**config.mk**
```make
export PLATFORM = ihp-sg13g2
export DESIGN_NAME = regfile_write_arbiter
export DESIGN_NICKNAME = d
export VERILOG_FILES = /design/src/rtl/regfile_write_arbiter_pkg.sv /design/src/rtl/regfile_write_arbiter_rr_arbiter.sv /design/src/rtl/regfile_write_arbiter.sv
export SDC_FILE = /design/constraint.sdc
export NUM_CORES = 1
export LEC_CHECK = 0
export BUFFER_PORTS_ARGS = -buffer_cell sg13g2_buf_4
export CORE_MARGIN = 30
export CORE_UTILIZATION = 49
export CTS_BUF_LIST = sg13g2_buf_4 sg13g2_buf_8 sg13g2_buf_16
export DETAILED_ROUTE_END_ITERATION = 8
export PLACE_DENSITY_LB_ADDON = 0.12
export SETUP_SLACK_MARGIN = 0.1
export SKIP_LAST_GASP = 1
export SYNTH_ARGS = -nofsm -noshare
export SYNTH_HDL_FRONTEND = slang
export SYNTH_SLANG_ARGS = --single-unit
```
**constraint.sdc**
```tcl
create_clock -name clk -period 1.9 [get_ports clk]
set_input_delay 0.19 -clock clk [delete_from_list [all_inputs] [get_ports clk]]
set_output_delay 0.19 -clock clk [all_outputs]
set_load 0.01 [all_outputs]
```
**src/rtl/regfile_write_arbiter_pkg.sv**
```systemverilog
// ============================================================================
// Module : regfile_write_arbiter_pkg
// Brief  : Shared constants and helpers for the register-file write arbiter.
// Rev    : 1.0 - initial release
// ============================================================================
`default_nettype none

package regfile_write_arbiter_pkg;

    localparam int REG_ADDR_W = 5;
    localparam int REG_DATA_W = 32;
    localparam int NUM_REGS   = 32;

    localparam logic [REG_ADDR_W-1:0] ZERO_REG = '0;

    // Writeback requester slots on the shared port
    localparam int REQ_ALU  = 0;
    localparam int REQ_LOAD = 1;
    localparam int REQ_LINK = 2;

    typedef logic [REG_ADDR_W-1:0] reg_idx_t;

    // Round-robin successor of a granted index
    function automatic int rr_next(input int idx, input int n);
        return (idx + 1 >= n) ? 0 : idx + 1;
    endfunction

endpackage

`default_nettype wire

```
**src/rtl/regfile_write_arbiter_rr_arbiter.sv**
```systemverilog
// ============================================================================
// Module : rr_arbiter
// Brief  : Combinational round-robin arbiter; the priority pointer is held
//          by the parent.
// Rev    : 1.0 - initial release
// ============================================================================
`default_nettype none

module rr_arbiter #(
    parameter int NUM_REQ = 3,
    parameter int IDX_W   = (NUM_REQ > 1) ? $clog2(NUM_REQ) : 1
) (
    input  logic [NUM_REQ-1:0] i_req,
    input  logic [IDX_W-1:0]   i_ptr,
    output logic [NUM_REQ-1:0] o_grant,
    output logic [IDX_W-1:0]   o_idx
);

    logic             w_found;
    logic [IDX_W-1:0] w_cand;

    // Scan from the pointer upward, wrapping, and take the first requester
    always_comb begin
        o_grant = '0;
        o_idx   = '0;
        w_found = 1'b0;
        w_cand  = '0;
        for (int k = 0; k < NUM_REQ; k++) begin
            w_cand = IDX_W'((int'(i_ptr) + k) % NUM_REQ);
            if (!w_found && i_req[w_cand]) begin
                o_grant[w_cand] = 1'b1;
                o_idx           = w_cand;
                w_found         = 1'b1;
            end
        end
    end

endmodule

`default_nettype wire

```
**src/rtl/regfile_write_arbiter.sv**
```systemverilog
// ============================================================================
// Module : regfile_write_arbiter
// Brief  : Round-robin share of the register-file write port plus a
//          pending-write scoreboard for decode hazard checks.
// Rev    : 1.0 - initial release
// ============================================================================
`default_nettype none

module regfile_write_arbiter
    import regfile_write_arbiter_pkg::*;
#(
    parameter int NUM_REQ = 3,
    parameter int ADDR_W  = REG_ADDR_W,
    parameter int DATA_W  = REG_DATA_W
) (
    input  logic                  clk,
    input  logic                  rst,
    input  logic [NUM_REQ-1:0]        i_req_valid,
    input  logic [NUM_REQ*ADDR_W-1:0] i_req_reg,
    input  logic [NUM_REQ*DATA_W-1:0] i_req_data,
    output logic [NUM_REQ-1:0]        o_req_ready,
    input  logic                  i_pend_set_valid,
    input  logic [ADDR_W-1:0]     i_pend_set_reg,
    output logic [ADDR_W-1:0]     o_write_reg,
    output logic [DATA_W-1:0]     o_write_data,
    output logic                  o_reg_write,
    output logic [NUM_REGS-1:0]   o_pending_mask
);

    localparam int IDX_W = (NUM_REQ > 1) ? $clog2(NUM_REQ) : 1;

    logic [IDX_W-1:0]    r_ptr;
    logic [ADDR_W-1:0]   r_write_reg;
    logic [DATA_W-1:0]   r_write_data;
    logic                r_reg_write;
    logic [NUM_REGS-1:0] r_mask;

    logic [NUM_REQ-1:0]  w_req;
    logic [NUM_REQ-1:0]  w_grant;
    logic [IDX_W-1:0]    w_idx;
    logic                w_any;
    logic [ADDR_W-1:0]   w_sel_reg;
    logic [DATA_W-1:0]   w_sel_data;
    logic                w_sel_nonzero;
    logic [NUM_REGS-1:0] w_mask_next;

    // No grants are offered while reset is held
    assign w_req = rst ? '0 : i_req_valid;

    rr_arbiter #(
        .NUM_REQ (NUM_REQ),
        .IDX_W   (IDX_W)
    ) u_rr_arbiter (
        .i_req   (w_req),
        .i_ptr   (r_ptr),
        .o_grant (w_grant),
        .o_idx   (w_idx)
    );

    assign o_req_ready = w_grant;
    assign w_any       = |w_grant;

    always_comb begin
        w_sel_reg  = '0;
        w_sel_data = '0;
        for (int i = 0; i < NUM_REQ; i++) begin
            if (w_grant[i]) begin
                w_sel_reg  = i_req_reg[i*ADDR_W +: ADDR_W];
                w_sel_data = i_req_data[i*DATA_W +: DATA_W];
            end
        end
    end

    assign w_sel_nonzero = (w_sel_reg != ADDR_W'(ZERO_REG));

    // Clear is applied before set so a same-edge reissue keeps the bit high
    always_comb begin
        w_mask_next = r_mask;
        if (r_reg_write) begin
            w_mask_next[r_write_reg] = 1'b0;
        end
        if (i_pend_set_valid && (i_pend_set_reg != ADDR_W'(ZERO_REG))) begin
            w_mask_next[i_pend_set_reg] = 1'b1;
        end
        w_mask_next[0] = 1'b0;
    end

    always_ff @(posedge clk) begin
        if (rst) begin
            r_ptr        <= '0;
            r_write_reg  <= '0;
            r_write_data <= '0;
            r_reg_write  <= 1'b0;
            r_mask       <= '0;
        end else begin
            r_mask      <= w_mask_next;
            r_reg_write <= w_any && w_sel_nonzero;
            if (w_any) begin
                r_ptr <= IDX_W'(rr_next(int'(w_idx), NUM_REQ));
            end
            // A consumed register-0 request leaves the port outputs untouched
            if (w_any && w_sel_nonzero) begin
                r_write_reg  <= w_sel_reg;
                r_write_data <= w_sel_data;
            end
        end
    end

    assign o_write_reg    = r_write_reg;
    assign o_write_data   = r_write_data;
    assign o_reg_write    = r_reg_write;
    assign o_pending_mask = r_mask;

endmodule

`default_nettype wire

```
**ihp-sg13g2_excerpts/config.mk**
```make
# Excerpt of ihp-sg13g2/config.mk
# The design's config.mk overrides what is set with ?=.
export DONT_USE_CELLS += \
sg13g2_lgcp_1 \
sg13g2_sighold \
sg13g2_slgcp_1 \
sg13g2_dfrbp_2
export CORE_MARGIN ?= 17.5
export PLACE_DENSITY ?= 0.65
export MIN_ROUTING_LAYER    ?= Metal2
export MAX_ROUTING_LAYER    ?= Metal5
```
**ihp-sg13g2_excerpts/tech.lef**
```lef
# Excerpt of ihp-sg13g2/lef/sg13g2_tech.lef
LAYER Metal2
  TYPE ROUTING ;
  DIRECTION VERTICAL ;
  PITCH 0.48 ;
  WIDTH 0.20 ;
END Metal2
LAYER Metal3
  TYPE ROUTING ;
  DIRECTION HORIZONTAL ;
  PITCH 0.42 ;
  WIDTH 0.20 ;
END Metal3
LAYER Metal4
  TYPE ROUTING ;
  DIRECTION VERTICAL ;
  PITCH 0.48 ;
  WIDTH 0.20 ;
END Metal4
LAYER Metal5
  TYPE ROUTING ;
  DIRECTION HORIZONTAL ;
  PITCH 0.42 ;
  WIDTH 0.20 ;
END Metal5
# Excerpt of ihp-sg13g2/lef/sg13g2_stdcell.lef
SITE CoreSite
  CLASS CORE ;
  SIZE 0.48 BY 3.78 ;
END CoreSite
```
**ihp-sg13g2_excerpts/setRC.tcl**
```tcl
# Excerpt of ihp-sg13g2/setRC.tcl
# kohm/um and pF/um, for estimates until the routed wires are extracted.
set_layer_rc -layer Metal2 -resistance 2.53519E-03 -capacitance 1.69121E-04
set_layer_rc -layer Metal3 -resistance 1.54329E-03 -capacitance 1.82832E-04
set_layer_rc -layer Metal4 -resistance 6.31424E-04 -capacitance 1.66454E-04
set_layer_rc -layer Metal5 -resistance 6.84051E-04 -capacitance 8.57431E-05
set_wire_rc -signal -resistance 2.07259E-03 -capacitance 1.73072E-04
set_wire_rc -clock -resistance 2.48603E-03 -capacitance 1.44812E-04
```
**ihp-sg13g2_excerpts/cells.lib**
```liberty
/* Parts of the Liberty data used for synthesis and timing (excerpt, values as in the source). It
   holds, for a selection of cell families, the type with the most instances after synthesis of run
   1. Some cells of the worst setup path after synthesis of run 1 are included. Some of that path's
   arcs have their delay table, with only the index points near the path's slews and loads. Where
   several tables fit an arc's edges, the slowest sets its delay; tables that set no delay on this
   path are left out. Further tables are examples, with their first few index points only.
   Everything else is left out. */
/* ihp-sg13g2/lib/sg13g2_stdcell_typ_1p20V_25C.lib */
library (sg13g2_stdcell_typ_1p20V_25C) {
  delay_model : table_lookup;
  capacitive_load_unit (1,pf);
  leakage_power_unit : "1pW";
  time_unit : "1ns";
  voltage_unit : "1V";
  nom_temperature : 25;
  nom_voltage : 1.2;
  operating_conditions (sg13g2_stdcell_typ_1p20V_25C) {
    process : 1;
    temperature : 25;
    voltage : 1.2;
  }
  power_lut_template (POWER_7x7ds1) {
    variable_1 : input_transition_time;
    variable_2 : total_output_net_capacitance;
  }
  lu_table_template (TIMING_DELAY_7x7ds1) {
    variable_1 : input_net_transition;
    variable_2 : total_output_net_capacitance;
  }
  power_lut_template (passive_POWER_7x1ds1) {
    variable_1 : input_transition_time;
  }
  cell (sg13g2_a221oi_1) {
    area : 14.5152;
    cell_leakage_power : 157.856;
    pin (Y) {
      direction : "output";
      function : "!((A1*A2)+(B1*B2)+C1)";
      timing () {
        related_pin : "A1";
        timing_sense : negative_unate;
        timing_type : combinational;
        when : "(A2 * B1 * !B2 * !C1)";
        cell_rise (TIMING_DELAY_7x7ds1) {
          index_1 ("0.0186, 0.0966");
          index_2 ("0.001, 0.0234");
          values ( \
            "0.10679, 0.30735", \
            "0.135137, 0.3378" \
          );
        }
      }
      internal_power () {
        related_pin : "C1";
        rise_power (POWER_7x7ds1) {
          index_1 ("0.0186, 0.0966");
          index_2 ("0.001, 0.0234, 0.039");
          values ( \
            "0.00379407, 0.00411218, 0.00411324", \
            "0.0036482, 0.00386888, 0.00390409" \
          );
        }
      }
    }
    pin (A1) {
      direction : "input";
      capacitance : 0.00296655;
    }
    pin (A2) {
      direction : "input";
      capacitance : 0.00300247;
    }
    pin (B1) {
      direction : "input";
      capacitance : 0.00292453;
    }
    pin (B2) {
      direction : "input";
      capacitance : 0.00302059;
    }
    pin (C1) {
      direction : "input";
      capacitance : 0.0028559;
    }
  }
  cell (sg13g2_buf_4) {
    area : 14.5152;
    pin (X) {
      direction : "output";
      function : "A";
      timing () {
        related_pin : "A";
        timing_sense : positive_unate;
        timing_type : combinational;
        cell_fall (TIMING_DELAY_7x7ds1) {
          index_1 ("0.0186, 0.0966");
          index_2 ("0.001, 0.0936");
          values ( \
            "0.0624446, 0.126646", \
            "0.0998451, 0.165055" \
          );
        }
      }
    }
    pin (A) {
      direction : "input";
      capacitance : 0.00370215;
    }
  }
  cell (sg13g2_dfrbpq_1) {
    area : 48.9888;
    cell_leakage_power : 510.516;
    pin (Q) {
      direction : "output";
      function : "IQ";
      timing () {
        related_pin : "CLK";
        timing_sense : non_unate;
        timing_type : rising_edge;
        cell_rise (TIMING_DELAY_7x7ds1) {
          index_1 ("0.0186, 0.0966");
          index_2 ("0.001, 0.0234, 0.039");
          values ( \
            "0.156312, 0.221556, 0.264872", \
            "0.193883, 0.259702, 0.303134" \
          );
        }
      }
    }
    pin (CLK) {
      direction : "input";
      capacitance : 0.00276968;
      internal_power () {
        rise_power (passive_POWER_7x1ds1) {
          index_1 ("0.0186, 0.0966");
          values ( \
            "0.0110468, 0.0106605" \
          );
        }
      }
    }
    pin (D) {
      direction : "input";
      capacitance : 0.00141962;
    }
    pin (RESET_B) {
      direction : "input";
      capacitance : 0.00508666;
    }
    ff (IQ,IQN) {
      clear : "RESET_B'";
      clocked_on : "CLK";
      next_state : "D";
    }
  }
  cell (sg13g2_nand2_1) {
    area : 7.2576;
    cell_leakage_power : 81.2456;
    pin (Y) {
      direction : "output";
      function : "!(A*B)";
    }
    pin (A) {
      direction : "input";
      capacitance : 0.00288593;
    }
    pin (B) {
      direction : "input";
      capacitance : 0.00297812;
    }
  }
  cell (sg13g2_nand2b_1) {
    area : 9.072;
    pin (Y) {
      direction : "output";
      function : "!(!A_N*B)";
      timing () {
        related_pin : "A_N";
        timing_sense : positive_unate;
        timing_type : combinational;
        cell_rise (TIMING_DELAY_7x7ds1) {
          index_1 ("0.0186, 0.0966, 0.174");
          index_2 ("0.001, 0.0234, 0.039");
          values ( \
            "0.0520899, 0.117563, 0.161084", \
            "0.0854411, 0.151485, 0.195193", \
            "0.106475, 0.173123, 0.216762" \
          );
        }
      }
    }
    pin (A_N) {
      direction : "input";
      capacitance : 0.00224218;
    }
    pin (B) {
      direction : "input";
      capacitance : 0.00302537;
    }
  }
}
```
# --- Yosys cells after proc, flatten, opt, wreduce, memory -nomap -nowiden ---
# Cells that the tools add are included.
classes:
  add_sub_neg: 3
  n_div: 3
  magnitude_cmp: 11
  muxes: 34
  bitwise: 5
  reduce_logical: 14
op_table:
  columns: ["operator", "count"]
  rows:
  - ["32-bit two-way mux", 5]
  - ["32-bit by 3-bit remainder unit with 32-bit output, second input constant", 2]
  - ["32-bit bitwise AND", 1]
  - ["3-bit by 3-bit remainder unit with 32-bit output, second input constant", 1]
  - ["32-bit inverter", 1]
  - ["32-bit bitwise OR", 1]
  - ["5-bit two-way mux", 3]
  - ["5-bit by 6-bit less-than comparator with 1-bit output, second input constant", 2]
  - ["3-bit two-way mux", 4]
  - ["1-bit demux with 5-bit select", 2]
  - ["5-bit by 1-bit >= comparator with 1-bit output, second input constant", 2]
  - ["1-bit two-way mux", 10]
  - ["5-bit nonzero test", 2]
  - ["1-bit logical AND", 9]
  - ["2-bit by 3-bit less-than comparator with 1-bit output, second input constant", 3]
  - ["2-bit two-way mux", 4]
  - ["2-bit by 1-bit adder with 3-bit output, second input constant", 2]
  - ["1-bit binary-select mux with 2-bit select", 3]
  - ["1-bit demux with 2-bit select", 3]
  - ["2-bit by 1-bit >= comparator with 1-bit output, second input constant", 3]
  - ["3-bit bitwise OR", 2]
  - ["2-bit by 2-bit adder with 3-bit output, second input constant", 1]
  - ["3-bit by 2-bit >= comparator with 1-bit output, second input constant", 1]
  - ["3-bit OR reduction", 1]
  - ["1-bit zero test", 2]
word_totals:
  regBits: 72
  inputBits: 122
  out_inout_bits: 73
  word_cells: 76

# --- Depth between registers and ports, before layout ---
# Gate-level depths: netlist of run 1.
depth:
  ltp_word: 15
  ltp_mapped: 10
  mapped_depth_nobuf: 7

# --- Hierarchy ---
# Synthesis of run 1 repeated with hierarchy kept, for this count alone.
unflattened:
  hier_cells: 538
  hier_area_um2: 7693.5
by_module_without_submodules:
  columns: ["mod", "instances", "cells_per_inst", "area_each_um2", "seq_area_each_um2"]
  rows:
  - ["regfile_write_arbiter", 1, 525, 7579.2, 3478.2]
  - ["rr_arbiter", 1, 13, 114.3, 0.0]

# --- Worst setup path before layout of run 1 ---
# OpenSTA, ideal clock, no wires.
synth_timing:
  path_type: "reg2reg"
  from: "register r_ptr[1]"
  to: "register r_write_data[0], in the netlist o_write_data[0]"
  setup_ps: 138
  arrival_time_ps: 1270
  required_ps: 1762
  path_slack_ps: 492
  path_stages_with_launch: 10
  path_buffers: 2
  synth_period_minus_slack_ps: 1408
  path_cell_list: "dfrbpq_1 nand2b_1 a21o_1 a21oi_1 buf_2 a221oi_1 and4_1 nand2_2 buf_4 a221oi_1"
synth_between:
  elab_chain_len: 15
  word_cells_on_any_way: 46
  classes_between: "add/sub: 2; div: 3; order compare: 6; mux: 23; bitwise: 2; reduce/logical: 10"
synth_rtl:
  columns: ["element", "line", "rtl"]
  rows:
  - ["start, declared", "regfile_write_arbiter.sv:32", "logic [IDX_W-1:0] r_ptr;"]
  - ["start signal, assigned", "regfile_write_arbiter.sv:99", "r_ptr <= IDX_W'(rr_next(int'(w_idx), NUM_REQ));"]
  - ["2-bit by 1-bit adder with 3-bit output or 3-bit by 3-bit remainder unit with 32-bit output (tied branches)", "regfile_write_arbiter_rr_arbiter.sv:29", "w_cand = IDX_W'((int'(i_ptr) + k) % NUM_REQ);"]
  - ["32-bit by 3-bit remainder unit with 32-bit output, or another cell as far along", "regfile_write_arbiter_rr_arbiter.sv:29", null]
  - ["2-bit by 3-bit less-than comparator with 1-bit output (not written as such), or another cell as far along", "regfile_write_arbiter_rr_arbiter.sv:31", "o_grant[w_cand] = 1'b1;"]
  - ["1-bit logical AND (not written as such), or another cell as far along", "regfile_write_arbiter_rr_arbiter.sv:31", null]
  - ["1-bit two-way mux (not written as such), or another cell as far along", "regfile_write_arbiter_rr_arbiter.sv:31", null]
  - ["1-bit demux with 2-bit select, or another cell as far along", "regfile_write_arbiter_rr_arbiter.sv:31", null]
  - ["3-bit bitwise OR (no line) or 1-bit two-way mux (tied branches)", null, null]
  - ["3-bit two-way mux or 1-bit zero test (tied branches)", "regfile_write_arbiter_rr_arbiter.sv:30", "if (!w_found && i_req[w_cand]) begin"]
  - ["3-bit bitwise OR (no line) or 1-bit logical AND (tied branches)", null, null]
  - ["3-bit two-way mux (*)", "regfile_write_arbiter_rr_arbiter.sv:30", null]
  - ["5-bit two-way mux (3 in a row)", "regfile_write_arbiter.sv:67", "if (w_grant[i]) begin"]
  - ["5-bit nonzero test", "regfile_write_arbiter.sv:74", "assign w_sel_nonzero = (w_sel_reg != ADDR_W'(ZERO_REG));"]
  - ["1-bit logical AND", "regfile_write_arbiter.sv:102", "if (w_any && w_sel_nonzero) begin"]
  - ["end signal, assigned", "regfile_write_arbiter.sv:104", "r_write_data <= w_sel_data;"]
  - ["end, declared", "regfile_write_arbiter.sv:34", "logic [DATA_W-1:0] r_write_data;"]
# Every way passes the cells marked *; elsewhere a longest branch is shown, timed or not. The select of a mux whose other input is x is not followed.
# A chain may end at the register's enable or synchronous reset.

# --- Worst setup path in the final report of run 1 ---
layout_timing:
  from: "register r_ptr[1]"
  to: "output port o_req_ready[2]"
layout_between:
  elab_chain_len: 10
  word_cells_on_any_way: 37
  classes_between: "add/sub: 2; div: 3; order compare: 6; mux: 17; bitwise: 2; reduce/logical: 7"
layout_rtl:
  columns: ["element", "line", "rtl"]
  rows:
  - ["2-bit by 1-bit adder with 3-bit output or 3-bit by 3-bit remainder unit with 32-bit output (tied branches)", "regfile_write_arbiter_rr_arbiter.sv:29", null]
  - ["32-bit by 3-bit remainder unit with 32-bit output, or another cell as far along", "regfile_write_arbiter_rr_arbiter.sv:29", null]
  - ["2-bit by 3-bit less-than comparator with 1-bit output (not written as such), or another cell as far along", "regfile_write_arbiter_rr_arbiter.sv:31", null]
  - ["1-bit logical AND (not written as such), or another cell as far along", "regfile_write_arbiter_rr_arbiter.sv:31", null]
  - ["1-bit two-way mux (not written as such), or another cell as far along", "regfile_write_arbiter_rr_arbiter.sv:31", null]
  - ["1-bit demux with 2-bit select, or another cell as far along", "regfile_write_arbiter_rr_arbiter.sv:31", null]
  - ["3-bit bitwise OR (no line) or 1-bit two-way mux (tied branches)", null, null]
  - ["3-bit two-way mux or 1-bit zero test (tied branches)", "regfile_write_arbiter_rr_arbiter.sv:30", null]
  - ["3-bit bitwise OR (no line) or 1-bit logical AND (tied branches)", null, null]
  - ["3-bit two-way mux (*)", "regfile_write_arbiter_rr_arbiter.sv:30", null]
  - ["end, declared", "regfile_write_arbiter.sv:21", "output logic [NUM_REQ-1:0] o_req_ready,"]
# Marked as above.

# --- Cells and area after synthesis of run 1, for the excerpt's cell types ---
synth_cells_by_type:
  columns: ["cell_type", "count", "area_um2"]
  rows:
  - ["dfrbpq_1", 71, 3478.2]
  - ["a221oi_1", 70, 1016.1]
  - ["nand2_1", 40, 290.3]
  - ["nand2b_1", 9, 81.6]
  - ["buf_4", 3, 43.5]
  - ["types not in the excerpt (19)", 215, 1901.5]
  - ["all cells", 408, 6811.2]

# --- Worst setup path after synthesis of run 1, arc by arc ---
# OpenSTA, ideal clock, no wires.
synth_path_start:
  path_type: "reg2reg"
  launch_clock_arrival_ns: 0.0000
synth_arcs:
  columns: ["cell_type", "pins", "edges", "input_transition_ns", "load_pF", "arc_delay_ns", "out_arrival_ns"]
  rows:
  - ["dfrbpq_1", "CLK to Q", "rise to rise", 0.0000, 0.0220, 0.2085, 0.2085]
  - ["nand2b_1", "A_N to Y", "rise to rise", 0.0979, 0.0058, 0.1001, 0.3086]
  - ["a21o_1", "A2 to X", "rise to rise", 0.0432, 0.0031, 0.1018, 0.4103]
  - ["a21oi_1", "A2 to Y", "rise to fall", 0.0291, 0.0055, 0.0668, 0.4772]
  - ["buf_2", "A to X", "fall to fall", 0.0550, 0.0272, 0.1136, 0.5907]
  - ["a221oi_1", "B1 to Y", "fall to rise", 0.0544, 0.0055, 0.1485, 0.7392]
  - ["and4_1", "C to X", "rise to rise", 0.1383, 0.0086, 0.2042, 0.9434]
  - ["nand2_2", "B to Y", "rise to fall", 0.0619, 0.0196, 0.0901, 1.0336]
  - ["buf_4", "A to X", "fall to fall", 0.0924, 0.0299, 0.1182, 1.1517]
  - ["a221oi_1", "A1 to Y", "fall to rise", 0.0395, 0.0014, 0.1181, 1.2698]
synth_capture:
  arrival_time_ns: 1.2698
  required_ns: 1.7617
  path_slack_ns: 0.4919

==> impl_metrics.csv, run 1 <==
group,metric,value,unit
outcome,status,"finished, violations left",
outcome,violations,"fanout limit",
timing,finalMaxSlewViolations,0,
timing,slew_headroom,0.802,
floorplanning,start_util,0.494,
worst_hold_path,hp-class,"input pin to flop",
timing,final-setup-viol-count,0,
global_routing,antenna_found_initial,0,
global_routing,grt_usage,0.0981,
setup_path,cp_max_fo,8,
yosys,syn_area,0.00681,sq mm
routing,drc_errors,0,
clock_network,cts.clk_slew.worst_paths,0.04,ns
global_routing,grt_start_max_net_pins,17,
timing,period_minus_slack,1.70,ns
clock_network,cts_root_buffer,"buf_4",
clock_network,cts_buffers,17,
routing,avgRoutedWirePerCell,31.2,microns
timing,max_freq,588,MHz
floorplanning,fp.dieArea,0.0316,sq mm
setup_path,path_cells,"nand2b_1, a21o_1, a21oi_2, buf_2, buf_2, buf_4",
routing,totalWireLength,23100,microns
yosys,ys_warn_count,1,
placement,placed_cells,685,
timing,finalHoldViolations,0,
setup_path,path_common_cell,"buf_2",
clock_network,clk_path_buf_depth,2,
clock_network,cts_tree,"done",
yosys,synth_cell_types,24,
timing,fin_hold_ws,0.0128,ns
finish,drive_gt1_frac,0.301,
power_and_ir_drop,p_leak,265,nW
setup_path,crit_arrival,1.51,ns
routing,vias,4319,
floorplanning,std_cell_rows,31,
placement,numPortBuffers,193,
setup_path,crit_type,"flop to output port",
floorplanning,die_x,178,microns
timing,drv_fanout,1,
routing,first_pass_iters,5,
setup_path,cp-start-kind,"flop",
floorplanning,ios,195,
finish,nets,855,
timing,fin_setup_tns,0,ns
power_and_ir_drop,power_density,418,mW/mm^2
yosys,synth_area_leaders,"dfrbpq_1 (51%), a221oi_1 (15%), and2_1 (5.2%)",
global_routing,grt_pass1_vias,4435,
timing,worstMarginPinSlew,0.496,ns
yosys,syn_avg_cell_area,16.7,sq um
setup_path,cp-end-kind,"output port",
routing,viasPerCell,5.84,
finish,largest_register_ffs,32,
clock_network,clk_latency,0.46,ns
setup_path,slowest_delay,0.22,ns
yosys,yosysTopAreaCell,"dfrbpq_1",
timing,finalCritPeriodShare,0.895,
finish,diodes,0,
timing,rsz0062_at_grt,"no",
floorplanning,coreArea,0.0138,sq mm
yosys,postSynthCellCount,408,
flow_run,max_cap_viol_count,0,
finish,nFillCells,520,
yosys,ys_ff_latch,71,
floorplanning,chipHeight,178,microns
global_routing,grt_pass1_wl,33600,microns
placement,post-dp-hpwl,18900,microns
finish,final_core_util,0.824,
finish,synthToLayoutAreaGrowth,66.8,%
clock_network,htree_levels,4,
floorplanning,tap_cells,0,
yosys,yosys.area.top_type_share,0.511,
setup_path,cp_slowest_cell,"dfrbpq_2",
clock_network,cts_sinks,71,
routing,ant_nets,0,
routing,first_iter_violations,314,
setup_path,required,1.71,ns
finish,final_cells,740,
global_routing,overflow,0,
power_and_ir_drop,irDropWorstVdd,8.11,mV
placement,gp_congestion,0.624,
yosys,ys_seq_area_frac,0.511,
timing,clock_skew,0.00401,ns
==> layout make-up <==
type / instances / area [sq um] / area share
Inverter: 2 / 10.9 / 0.000958
Clock buffer: 17 / 740 / 0.0652
Sequential cell: 71 / 3480 / 0.306
Tie cell: 72 / 523 / 0.0460
Multi-Input combinational cell: 298 / 3020 / 0.266
Timing Repair Buffer: 271 / 3530 / 0.311
Clock inverter: 9 / 49.0 / 0.00431
==> worst paths after layout <==
path / start / end / slack [ns] / cells past startpoint
max: r_ptr[1] / o_req_ready[2] / 0.20 / 6
min: i_req_data[75] / o_write_data[11] / 0.01 / 3
max reg2reg: r_ptr[1] / o_write_data[31] / 0.20 / 10
min reg2reg: o_pending_mask[7] / o_pending_mask[7] / 0.31 / 2
==> logic make-up after synthesis <==
group | Yosys count | share of synthesized area
simple gates | 154 | 0.194
compound gates | 144 | 0.249
flops | 71 | 0.511
buf+inv | 37 | 0.0445
other cells | 2 | 0.00213
==> timing repair <==
action | CTS | global route
pin swaps | 2 | 2
setup endpoints to repair | 30 | 33
gates resized for setup | 6 | 4
setup buffers | 3 | 10
endpoints found under the hold margin | 10 | 3
hold buffers | 12 | 4
==> cell usage in the layout, fill, tap and decap left out <==
cell	instances
nor4_1	1
buf_16	16
a21oi_1	37
buf_1	53
a21o_1	2
or2_1	1
inv_1	11
nor3_1	2
nand2b_1	9
dfrbpq_2	1
dfrbpq_1	70
buf_4	195
nor2b_1	36
nand3b_1	3
tiehi	71
a21oi_2	1
tielo	1
buf_2	8
dlygate4sd3_1	16
and4_2	1
nor2_1	14
a221oi_1	70
a22oi_1	1
o21ai_1	33
nand2_1	40
nand3_1	7
nand2_2	1
and2_1	39
==> cell usage after synthesis, drive strengths merged <==
cell,n
nand2b,9
o21ai,33
a221oi,70
or2,1
a22oi,1
a21oi,38
buf,35
nand3b,3
tiehi,1
dfrbpq,71
inv,2
a21o,2
nor2b,36
nor4,1
nor3,2
nor2,14
tielo,1
nand2,41
and2,39
and4,1
nand3,7
==> power breakdown <==
group | internal (mW) | total [mW] | switching, mW
sequential | 2.17 | 2.22 | 0.0525
clock | 1.30 | 1.81 | 0.513
combinational | 0.383 | 0.710 | 0.327
==> worst max-delay path, delay by kind of cell, from the launching register on <==
family | cells | cell delay (ns)
buffers and inverters | 3 | 0.45
AO/OA/AOI/OAI | 2 | 0.29
flip-flops | 1 | 0.22
AND/OR/NAND/NOR | 1 | 0.11
==> through the flow <==
step	area (sq um)	total power [mW]	worst slack (ns)
6_report	11400	4.74	0.199
4_1_cts	11200	4.74	0.115
5_1_grt	11400	4.90	0.0973
2_1_floorplan	7320	2.51	0.492
3_5_place_dp	10200	2.90	0.0401
3_3_place_gp	10200	2.88	0.161
==> per-layer routing <==
metal	share of wire	GRT usage	wire, microns
Metal5	0.0022	0	50
Metal3	0.44	0.155	10200
Metal4	0.036	0.00496	828
Metal2	0.52	0.243	12100
(Power assumes the default switching activity.)
==> inputs of run 2 (changes only) <==
--- a/config.mk
+++ b/config.mk
@@ -6,11 +6,13 @@
 export NUM_CORES = 1
 export LEC_CHECK = 0
 export BUFFER_PORTS_ARGS = -buffer_cell sg13g2_buf_4
+export CELL_PAD_IN_SITES_DETAIL_PLACEMENT = 1
+export CELL_PAD_IN_SITES_GLOBAL_PLACEMENT = 2
 export CORE_MARGIN = 30
-export CORE_UTILIZATION = 49
+export CORE_UTILIZATION = 29
 export CTS_BUF_LIST = sg13g2_buf_4 sg13g2_buf_8 sg13g2_buf_16
 export DETAILED_ROUTE_END_ITERATION = 8
-export PLACE_DENSITY_LB_ADDON = 0.12
+export PLACE_DENSITY = 0.91
 export SETUP_SLACK_MARGIN = 0.1
 export SKIP_LAST_GASP = 1
 export SYNTH_ARGS = -nofsm -noshare
==> run 2 against run 1 <==
  * The run still ends with fanout limit unresolved
  * Fmax is 0.44% lower
  * Largest power group unchanged
  * Flip-flop and latch count stayed put
  * Register-to-register slack hardly changed
  * Highest routed layer unchanged
==> impl_metrics.csv, run 2 (same netlist as run 1, synthesis figures left out) <==
group,metric,value,unit
routing,ant_nets,0,
worst_hold_path,whs_path_depth,3,
finish,nets,839,
worst_hold_path,holdPathEnd,"r_ptr[1]",
setup_path,crit_type,"flop to flop",
clock_network,htree_levels,4,
clock_network,clk_latency,0.29,ns
power_and_ir_drop,power_density,425,mW/mm^2
worst_hold_path,hp-class,"input pin to flop",
outcome,violations,"fanout limit",
finish,ff_latch_area,0.00348,sq mm
setup_path,cp_max_fo,8,
setup_path,cp-start-kind,"flop",
power_and_ir_drop,p_leak,767,nW
setup_path,crit_arrival,1.85,ns
finish,synthToLayoutAreaGrowth,64.4,%
routing,first_pass_iters,4,
timing,rsz0062_at_grt,"no",
global_routing,grt_start_max_net_pins,17,
setup_path,crit_start,"r_ptr[1]",
finish,drive_gt1_frac,0.318,
timing,slew_headroom,0.812,
flow_run,max_cap_viol_count,0,
setup_path,reg2reg_depth,11,
timing,finalHoldViolations,0,
finish,nFillCells,1583,
placement,numPortBuffers,193,
timing,period_minus_slack,1.71,ns
global_routing,antenna_found_initial,0,
timing,clock_skew,0.00959,ns
worst_hold_path,hp-start,"i_req_valid[1]",
timing,max_freq,585,MHz
timing,finalCritPeriodShare,0.899,
power_and_ir_drop,irDropWorstVdd,7.60,mV
placement,post-dp-hpwl,21300,microns
floorplanning,start_util,0.295,
routing,vias,4161,
finish,final_cell_mix,"buf_4 (198), tiehi (71), a221oi_1 (70), dfrbpq_1 (70), buf_1 (45)",
global_routing,grt_pass1_vias,4598,
finish,final_common_cell,"buf_4",
floorplanning,chipHeight,213,microns
finish,multi_input_area,0.00302,sq mm
clock_network,cts_tree,"done",
routing,first_iter_violations,172,
finish,diodes,0,
timing,drv_fanout,1,
setup_path,r2r-start,"r_ptr[1]",
floorplanning,die_x,213,microns
global_routing,overflow,0,
floorplanning,std_cell_rows,40,
routing,avgRoutedWirePerCell,35.0,microns
global_routing,grt_usage,0.0744,
clock_network,cts_buffers,17,
clock_network,hold_buffers,0,
timing,final-setup-viol-count,0,
floorplanning,fp.dieArea,0.0455,sq mm
setup_path,rrSetupSlack,0.19,ns
routing,drc_errors,0,
timing,finalMaxSlewViolations,0,
clock_network,clk_path_buf_depth,2,
global_routing,grt_pass1_wl,36700,microns
clock_network,cts.clk_slew.worst_paths,0.03,ns
setup_path,required,2.04,ns
routing,viasPerCell,5.75,
floorplanning,ios,195,
setup_path,cp-end-kind,"flop",
finish,largest_register_ffs,32,
outcome,status,"finished, violations left",
floorplanning,tap_cells,0,
clock_network,cts_root_buffer,"buf_8",
placement,gp_congestion,0.625,
timing,worstMarginPinSlew,0.472,ns
timing,fin_setup_tns,0,ns
routing,totalWireLength,25400,microns
power_and_ir_drop,p_total,4.76,mW
floorplanning,coreArea,0.0231,sq mm
setup_path,r2r-end,"o_write_data[20]",
clock_network,cts_sinks,71,
[run 2: cell types whose count changed in the layout (fill, tap and decap cells not counted), sizes merged]
cell / before / now
dlygate4sd3: 16 / 0
[run 2: worst max path at each step]
stage / endpoint
6_report: o_write_data[20]
5_1_grt: o_write_reg[2]
4_1_cts: o_write_reg[0]
3_3_place_gp: o_write_data[23]
3_5_place_dp: o_write_data[30]
2_1_floorplan: o_write_data[0]
[run 2: timing repair]
action	in CTS	in global routing
setup endpoints to repair	29	38
pin swaps	1	3
resized for setup	4	17
setup buffers	2	6
[run 2: power by group]
group | total, mW | internal (mW) | switching, mW
Sequential | 2.23 | 2.17 | 0.0565
Clock | 1.80 | 1.27 | 0.527
Combinational | 0.733 | 0.391 | 0.341
[run 2: layout make-up]
class	count	share of cell area
sequential	71	0.311
clock inverter	9	0.00438
inverter	2	0.000972
multi-input combinational	298	0.269
tie	72	0.0467
timing repair buffer	255	0.301
clock buffer	17	0.0669
[run 2: stage by stage]
step	worst slack (ns)	hold WS (ns)	utilization	std cells	cell area, sq um
after floorplan	0.492	0.302	-	478	7320
after global placement	0.203	0.303	0.444	690	10200
after detailed placement	0.0333	0.307	0.444	690	10200
after CTS	0.102	0.105	0.479	718	11100
after global routing	0.0916	0.120	0.485	724	11200
final	0.192	0.119	0.485	724	11200
[run 2: routing by layer]
layer	global-route usage	part of all wire	routed length, microns
Metal2	0.169	0.49	12300
Metal4	0.0000963	0.016	408
Metal5	0	0.00012	3
Metal3	0.132	0.50	12600
[run 2: critical path, stage by stage (launching register included)]
cell and delay [ns]:
dfrbpq_2 0.22, nand2b_1 0.10, a21o_1 0.11, a21oi_1 0.06, buf_4 0.10, buf_2 0.10, a221oi_1 0.19, and4_2 0.26
nand2_2 0.07, buf_8 0.10, buf_4 0.09, a221oi_1 0.15
